## src/rtl/eth_pkg.sv

```systemverilog
// rtl/eth_pkg.sv - shared Ethernet byte type, framing constants and receive FSM states
package eth_pkg;

  typedef logic [7:0] TypeByte;

  localparam TypeByte     ETH_PREAMBLE  = 8'h55;
  localparam TypeByte     ETH_SFD       = 8'hD5;
  localparam logic [31:0] CRC32_POLY    = 32'hEDB88320;
  localparam logic [31:0] CRC32_INIT    = 32'hFFFFFFFF;
  localparam logic [31:0] CRC32_RESIDUE = 32'hDEBB20E3;

  typedef enum logic [1:0] {
    IDLE,
    PREAMBLE,
    PAYLOAD,
    DROP
  } rx_state_t;

endpackage

```

## src/rtl/crc32_step_d8.sv

```systemverilog
// rtl/crc32_step_d8.sv - one byte of reflected Ethernet CRC32, LSB of the byte first
module crc32_step_d8
  import eth_pkg::*;
(
  input  logic [31:0] crc,
  input  logic [7:0]  data,
  output logic [31:0] next
);

  always_comb begin
    logic [31:0] c;
    c = crc;
    for (int i = 0; i < 8; i++) begin
      c = (c >> 1) ^ (((c[0] ^ data[i]) == 1'b1) ? CRC32_POLY : 32'h0);
    end
    next = c;
  end

endmodule

```

## config.mk

```make
export PLATFORM = asap7
export DESIGN_NAME = crc32_step_d8
export DESIGN_NICKNAME = d
export VERILOG_FILES = /design/src/rtl/eth_pkg.sv /design/src/rtl/crc32_step_d8.sv
export SDC_FILE = /design/constraint.sdc
export NUM_CORES = 1
export LEC_CHECK = 0
export ABC_AREA = 1
export ABC_CLOCK_PERIOD_IN_PS = 705
export BUFFER_PORTS_ARGS = -buffer_cell BUFx2_ASAP7_75t_R
export CELL_PAD_IN_SITES_DETAIL_PLACEMENT = 1
export CELL_PAD_IN_SITES_GLOBAL_PLACEMENT = 2
export CORE_ASPECT_RATIO = 1.75
export CORE_MARGIN = 1
export CORE_UTILIZATION = 29
export CORNER = BC
export DETAILED_ROUTE_END_ITERATION = 8
export GPL_TIMING_DRIVEN = 0
export PLACE_DENSITY_LB_ADDON = 0.1
export REMOVE_ABC_BUFFERS = 1
export SLEW_MARGIN = 30
export SYNTH_ARGS = -nofsm -noshare
export SYNTH_HDL_FRONTEND = slang
export SYNTH_SLANG_ARGS = --single-unit
```

## constraint.sdc

```tcl
# times in ps, capacitances in fF
create_clock -name vclk -period 705
set_clock_uncertainty 20 [all_clocks]
set_input_delay 141 -clock vclk [all_inputs]
set_output_delay 141 -clock vclk [all_outputs]
set_load 0.5 [all_outputs]
```

## Yosys cells after proc, flatten, opt, wreduce, memory -nomap -nowiden

Cells that the tools add are included.

| cells by class | value |
|---|---|
| bitwise gates (word level) | 16 |
| multiplexer cells | 8 |

Operators with widths:

| operator | count |
|---|---|
| $mux 32 | 8 |
| $xor 31x32->32 | 8 |
| $xor 1x1->1 | 8 |

| word-level totals | value |
|---|---|
| input port bits | 40 |
| logic and storage cells | 24 |
| output and inout port bits | 32 |
| register bits | 0 |

## Logic depth before layout (Yosys ltp)

Gate-level depths: netlist of run 1.

| depth | value |
|---|---|
| word-level depth | 24 |
| gate-level depth with buffers | 7 |
| mapped depth without buffers | 7 |

## Least setup slack after synthesis of run 1

No wires, ideal clock.

| path | value |
|---|---|
| path type | input to output |
| start point | in data[0] |
| end point | out next[20] |
| data arrival time | 277.6 ps |
| buffers on the path | 0 |
| slack | 266.4 ps |
| data required time | 544.0 ps |
| stages on the path | 6 |
| cell sequence | XOR2x2 -> XOR2x2 -> XOR2x2 -> NAND2x2 -> AOI21x1 -> NOR2x2 |

| on the way | value |
|---|---|
| cells in the longest elaborated chain, start to end | 12 |

Ends and longest elaborated chain:

| what | RTL line | text |
|---|---|---|
| start: declaration | crc32_step_d8.sv:6 | `input logic [7:0] data,` |
| $xor 1x1->1 * | crc32_step_d8.sv:14 | `c = (c >> 1) ^ (((c[0] ^ data[i]) == 1'b1) ? CRC32_POLY : 32'h0);` |
| $mux 32 * | crc32_step_d8.sv:14 |  |
| $xor 31x32->32 * (6 in a row) | crc32_step_d8.sv:14 |  |
| $xor 1x1->1 | crc32_step_d8.sv:14 |  |
| $mux 32 | crc32_step_d8.sv:14 |  |
| $xor 31x32->32 * (2 in a row) | crc32_step_d8.sv:14 |  |
| end: declaration | crc32_step_d8.sv:7 | `output logic [31:0] next` |

Mark *: on every way between the ends. The rest lies on a longest branch, timed or not.

## Final worst setup path of run 1

| path | value |
|---|---|
| start point | in data[0] |
| end point | out next[23] |

The elaborated chain is that of the path after synthesis.

==> results.toml, run 1 <==
[outcome]
status = "completed"

[finish]
area_growth_pct = 48.2
seq_cells = 0
n_antenna_cell = 0
nClkBuffers = 0
fin_area_sq_um = 22.4
layout.nets = 224
drive_gt1_share_pct = 81.3
ff_latch_area_sq_um = 0
fin_cells = 252

[detailed_routing]
ant_nets = 0
wirelength_microns = 359
via_count = 1143
avgRoutedWirePerCell_microns = 1.42
dr.pass1.iters = 2
detail_route.iter0.violations = 5
drc_errors = 0
via_per_inst = 4.54

[grt]
grtUsageTotal_pct = 4.99
grt_start_max_net_pins = 11
m3_usage_pct = 11.8
grt_pass1_wl_microns = 578
busiest_layer = "M3"
gr-total-overflow = 0
grt_pass1_vias = 1334
use_m2_pct = 7.74
grtUsagem4_pct = 2.06

[placed_design]
dp_worst_setup_slack_ps = 224
postPlaceCellArea_sq_um = 22.4
dp_cells = 252
portBuffers = 72
gp_congestion = 0.533
hpwl_microns = 341

[flow_run]
drv_cap = 0

[floorplanning]
rows = 35
die_x_microns = 7.46
start_util_pct = 29.7
die_h_microns = 11.6
ioPinCount = 72
dieArea_sq_um = 86.2
core-area_sq_um = 51.0

[worst_setup_path]
crit_path_cell_trace = "BUFx2, XOR2x2, XOR2x2, XOR2x2, NAND2x2, AOI21x1, NOR2x2, BUFx2"
critPathArrivalTime_ps = 321
critPathSlowestCell = "XOR2x2"
cp-end-kind = "output pin"
cp_max_fo = 10
criticalPathCategory = "input pin to output pin"
crit_family = "XOR/XNOR gates"
start_kind = "input pin"
path_buf_inv = 2
cp_data_required_time_ps = 544
slowest_delay_ps = 40
critPathMostFrequentCell = "XOR2x2"

[timing]
setup_violations = 0
rsz0062_at_grt = "false"
min_period_over_period_pct = 68.3
maxSlewHeadroom_pct = 86.0
setup_tns_ps = 0
min_period_ps = 482
fin_ws_ps = 223
worstMarginPinSlew_ps = 44.8
finalHoldViolations = 0
max_freq_mhz = 2080
slew_viol_final = 0

[clock_network]
cts_resized = 0
ctsHoldBuffers = 0
cts_setup_buffers = 0

[logic_synthesis]
syn-cell-area_sq_um = 15.1
synthTopCellsByArea = "XOR2x2 (66%), XNOR2x2 (11%), NAND2x1 (6.4%)"
synth_area_leader_cell = "XOR2x2"
synth_cell_types = 9
post_synth.cell_area_avg_sq_um = 0.138
synth.top_cell.area_share_pct = 65.7
ys_seq_area_share_pct = 0
synth_warnings = 1
syn_inst = 110

[power]
sw_frac_of_total_pct = 37.1
max-vdd-ir-drop_mv = 2.07
p_per_area_nw_per_um2 = 6600
power_frac_clock_pct = 0
p_leak_nw = 16.7
power_frac_seq_pct = 0
pwr-share-comb_pct = 100.0
internal-power_w = 0.0000930
p_sw_w = 0.0000550

[min_path]
hp-class = "input pin to output pin"
## layer usage
layer	wire [microns]	vias up
M1	-	478
M2	101	553
M3	188	72
M4	31	40
M5	37	0
M6	0	0
M7	0	-
## Yosys cell counts (all sizes together)
master / number
AOI21: 8
INV: 6
NAND2: 13
NOR2: 9
OAI21: 2
XNOR2: 10
XOR2: 62
## logic make-up after synthesis
| logic type | share of synthesized area (%) |
|---|---|
| compound gates | 7.71 |
| xor+xnor | 76.3 |
| buf+inv | 1.73 |
| simple gates | 14.3 |
## power by group through the flow
stage	logic [W]	registers, W	clock network [W]
floorplan	0.000105	0	0
CTS	0.000151	0	0
global placement	0.000149	0	0
global route	0.000156	0	0
finish	0.000148	0	0
detailed placement	0.000151	0	0
## worst paths after layout
kind,start,endpoint,slack (ps),cells after the start
max,data[0],next[23],223,8
min,crc[10],next[2],300,3
## tightest hold or removal path, delay by kind of cell
kind	cells	cell delay [ps]
xor+xnor	1	15
buf+inv	2	22
## cell type report
cell class | count | area [sq um]
Tap cell | 70 | 2.04
Inverter | 6 | 0.262
Multi-Input combinational cell | 104 | 14.9
Timing Repair Buffer | 72 | 5.25
Fill cell | 361 | 28.6
## metrics by stage
stage	util (%)	total power (W)	hold slack (ps)
floorplan	-	0.000105	276
global placement	43.9	0.000149	300
detailed placement	43.9	0.000151	300
CTS	43.9	0.000151	300
global route	43.9	0.000156	301
finish	43.9	0.000148	300
## layout by cell type (no fill, tap or decap), drive strengths merged
cell   count
OAI21      2
NAND2     13
NOR2       9
BUF       72
AOI21      8
XOR2      62
XNOR2     10
INV        6
Note: power is estimated with default switching activity, not from simulation.
==> run 2: changes to the inputs <==
ABC_AREA = 0   (was 1)
ABC_CLOCK_PERIOD_IN_PS = 390   (was 705)
CORE_UTILIZATION = 22   (was 29)
clock period = 390 ps   (was 705 ps; I/O delays follow)
==> run 2 against run 1 <==
Worst hold slack lost 130 ps. Clock-buffer cell count stayed put. Routed wire length decreased by 20%. Critical path depth shrank 1. Combinational power up 57%. Cell area fell by 17%. Via count fell by 26%. Power increased by 58%. Global-route usage decreased by 0.97 points. Largest power group unchanged.
==> results.toml, run 2 <==
[power]
p_leak_nw = 13.9
power_frac_clock_pct = 0
internal-power_w = 0.000162
p_sw_w = 0.0000710
power_frac_seq_pct = 0
p_per_area_nw_per_um2 = 12500
pwr-share-comb_pct = 100.0
sw_frac_of_total_pct = 30.4
max-vdd-ir-drop_mv = 2.95

[finish]
n_antenna_cell = 0
layout_commonest_cell = "BUFx2"
drive_gt1_share_pct = 93.7
layout.nets = 185
nClkBuffers = 0
fin_cells = 211
seq_cells = 0
final_cell_mix = "BUFx2 (72), XNOR2x2 (55), XNOR2x1 (8), XOR2x2 (7), INVx1 (1)"
area_growth_pct = 63.5
ff_latch_area_sq_um = 0

[logic_synthesis]
ys_seq_area_share_pct = 0
synthTopCellsByArea = "XNOR2x2 (77%), XNOR2x1 (12%), XOR2x2 (9.9%)"
synth.top_cell.area_share_pct = 77.5
synth_warnings = 1
synth_area_leader_cell = "XNOR2x2"
syn-cell-area_sq_um = 11.4
synth_commonest_cells = "XNOR2x2 (55), XNOR2x1 (8), XOR2x2 (7), INVx1 (1)"
synth_most_common_cell = "XNOR2x2"
syn_inst = 71
synth_cell_types = 4
post_synth.cell_area_avg_sq_um = 0.160

[detailed_routing]
via_count = 842
via_per_inst = 3.99
dr.pass1.iters = 2
drc_errors = 0
avgRoutedWirePerCell_microns = 1.36
ant_nets = 0
detail_route.iter0.violations = 1
wirelength_microns = 287

[grt]
gr-total-overflow = 0
grt_pass1_vias = 999
busiest_layer = "M3"
grtUsageTotal_pct = 4.02
grtUsagem4_pct = 1.74
grt_pass1_wl_microns = 456
use_m2_pct = 6.50
m3_usage_pct = 8.64
grt_start_max_net_pins = 8

[timing]
worstMarginPinSlew_ps = 41.7
rsz0062_at_grt = "false"
setup_violations = 0
max_freq_mhz = 2940
min_period_ps = 340
finalHoldViolations = 0
maxSlewHeadroom_pct = 87.0
setup_tns_ps = 0
slew_viol_final = 0
min_period_over_period_pct = 87.2

[floorplanning]
rows = 34
dieArea_sq_um = 85.7
die_x_microns = 7.44
core-area_sq_um = 49.6
ioPinCount = 72
start_util_pct = 23.0
die_h_microns = 11.5

[worst_setup_path]
cp_max_fo = 7
critPathArrivalTime_ps = 242
start_kind = "input pin"
critPathSlowestCell = "XNOR2x2"
slowest_delay_ps = 34
crit_path_cell_trace = "BUFx2, XNOR2x2, XNOR2x2, XNOR2x1, XNOR2x2, XOR2x2, BUFx2"
criticalPathCategory = "input pin to output pin"
cp_data_required_time_ps = 292
critPathMostFrequentCell = "XNOR2x2"
cp-end-kind = "output pin"

[outcome]
status = "completed"

[flow_run]
drv_cap = 0

[placed_design]
dp_cells = 211
hpwl_microns = 281
gp_congestion = 0.504
portBuffers = 72

[clock_network]
ctsHoldBuffers = 0
cts_resized = 0
cts_setup_buffers = 0

[min_path]
hp-class = "input pin to output pin"
==> run 2: final cells by class <==
cell class	instances	area (sq um)
inverters	1	0.0437
repair buffers	72	5.25
multi-input cells	70	11.3
fillers	322	31.0
well taps	68	1.98
==> run 2: cells by family (layout without fill, tap and decap cells) <==
| family | after synthesis | in the layout | synth area share (%) |
|---|---|---|---|
| buffers and inverters | 1 | 73 | 0.384 |
| xor gates and xnor gates | 70 | 70 | 99.6 |
==> run 2: power groups by stage <==
stage          clock network (W)  logic [W]  registers (W)
2_1_floorplan                  0   0.000157              0
3_3_place_gp                   0   0.000237              0
3_5_place_dp                   0   0.000238              0
4_1_cts                        0   0.000239              0
5_1_grt                        0   0.000245              0
6_report                       0   0.000233              0
==> run 2: routing by layer <==
metal  routed length (microns)  up-vias
M7                           0        -
M6                           0        0
M5                          39        0
M4                          28       39
M3                         141       72
M2                          77      387
M1                           -      344
==> run 2: stage by stage <==
| step | power, W | hold WS, ps | area [sq um] | util, % | setup WS (ps) |
|---|---|---|---|---|---|
| finish | 0.000233 | 166 | 18.6 | 37.6 | 49.9 |
| global route | 0.000245 | 167 | 18.6 | 37.6 | 44.2 |
| CTS | 0.000239 | 166 | 18.6 | 37.6 | 48.0 |
| detailed placement | 0.000238 | 166 | 18.6 | 37.6 | 48.0 |
| global placement | 0.000237 | 166 | 18.6 | 37.6 | 48.5 |
| floorplan | 0.000157 | 141 | 11.4 | - | 81.2 |
==> run 2: final timing paths <==
path | from | depth (start not counted) | endpoint
worst max-delay path | data[4] | 7 | next[24]
worst min-delay path | crc[30] | 3 | next[22]
==> run 2: critical path, delay by kind of cell <==
kind | cells | cell delay, ps
xor+xnor | 5 | 139
buf+inv | 2 | 23
==> run 3: changes to the inputs <==
ABC_CLOCK_PERIOD_IN_PS = 350   (was 390)
CORE_UTILIZATION = 24   (was 22)
REMOVE_ABC_BUFFERS = not set   (was 1)
clock period = 350 ps   (was 390 ps; I/O delays follow)
==> run 3 against run 2 <==
Largest power group unchanged. Critical path depth unchanged. Final cell count decreased by 0.95%. First-iteration DRC count increased to 5.0 times the previous value. Clock-buffer cell count unchanged. Global-route usage increased by 0.14 points. Power increased by 11%. Critical path type unchanged. Routed wire length decreased by 2.8%. Worst setup slack got worse by 24 ps.
==> results.toml, run 3 (same netlist as run 2, synthesis figures left out) <==
[floorplanning]
die_x_microns = 7.21
rows = 33
start_util_pct = 24.9
ioPinCount = 72
core-area_sq_um = 45.7
die_h_microns = 11.1
dieArea_sq_um = 80.1

[detailed_routing]
wirelength_microns = 279
detail_route.iter0.violations = 5
ant_nets = 0
drc_errors = 0
via_count = 844
avgRoutedWirePerCell_microns = 1.33
dr.pass1.iters = 2
via_per_inst = 4.04

[finish]
fin_area_sq_um = 18.6
seq_cells = 0
ff_latch_area_sq_um = 0
nClkBuffers = 0
n_antenna_cell = 0
area_growth_pct = 63.0
fillers = 319
final_cell_mix = "BUFx2 (72), XNOR2x2 (55), XNOR2x1 (8), XOR2x2 (7), INVx1 (1)"
post-route-util_pct = 40.6
layout_commonest_cell = "BUFx2"
multi_input_area_sq_um = 11.3
layout.nets = 185
drive_gt1_share_pct = 93.7

[clock_network]
cts_setup_buffers = 0
cts_resized = 0
ctsHoldBuffers = 0

[worst_setup_path]
critPathMostFrequentCell = "XNOR2x2"
path_buf_inv = 2
slowest_delay_ps = 34
critPathArrivalTime_ps = 234
crit_path_cell_trace = "BUFx2, XNOR2x2, XNOR2x2, XNOR2x1, XNOR2x2, XOR2x2, BUFx2"
criticalPathCategory = "input pin to output pin"
cp_data_required_time_ps = 260
cp_max_fo = 7
start_kind = "input pin"
cp-end-kind = "output pin"
critPathSlowestCell = "XNOR2x2"
crit_family = "XOR/XNOR gates"

[flow_run]
drv_cap = 0

[power]
p_leak_nw = 13.9
finalPower_w = 0.000260
p_per_area_nw_per_um2 = 14000
max-vdd-ir-drop_mv = 3.91

[timing]
finalHoldViolations = 0
slew_viol_final = 0
setup_tns_ps = 0
setup_violations = 0
min_period_ps = 324
max_freq_mhz = 3080
min_period_over_period_pct = 92.7
rsz0062_at_grt = "false"
maxSlewHeadroom_pct = 87.3
worstMarginPinSlew_ps = 40.6

[outcome]
status = "completed"

[placed_design]
gp_congestion = 0.501
postPlaceCellArea_sq_um = 18.6
hpwl_microns = 273
portBuffers = 72

[grt]
gr-total-overflow = 0
grt_pass1_vias = 1004
grt_start_max_net_pins = 8
grt_pass1_wl_microns = 431
grtUsageTotal_pct = 4.16

[min_path]
hp-class = "input pin to output pin"

[logic_synthesis]
synth_nets = 111
run 3: cell counts in the layout (fill, tap and decap cells not counted):
No cell type changed its count.
run 3: area by class of cell:
| type | instances | share of cell area [%] |
|---|---|---|
| repair buffers | 72 | 28.3 |
| inverters | 1 | 0.236 |
| well taps | 66 | 10.4 |
| multi-input cells | 70 | 61.1 |
run 3: metal layers:
layer	global-route usage, %	routed length (microns)	up-vias	part of all wire (%)
M1	-	-	340	-
M2	6.43	75	396	27
M3	9.18	133	72	48
M4	1.98	33	36	12
M5	2.57	37	0	13
M6	0	0	0	0
M7	0	0	-	0
run 3: power by group:
group	leakage [nW]	internal (W)	switching [W]
combinational	13.9	0.000181	0.0000792
sequential	0	0	0
clock	0	0	0
total	13.9	0.000181	0.0000792
run 3: worst paths after layout:
| kind | start | end | slack (ps) | cells past startpoint |
|---|---|---|---|---|
| worst min-delay path | crc[29] | next[21] | 150 | 3 |
| worst max-delay path | data[4] | next[24] | 26 | 7 |
run 3: metrics by stage:
step,std cells,hold WS [ps],worst slack (ps)
detailed placement,209,150,24.8
global route,209,151,20.7
CTS,209,150,24.7
finish,209,150,25.7
floorplan,71,125,57.2
global placement,209,150,25.4
run 3: tightest hold or removal path: stages:
cell and delay, ps:
BUFx2 11, XNOR2x1 6, BUFx2 13
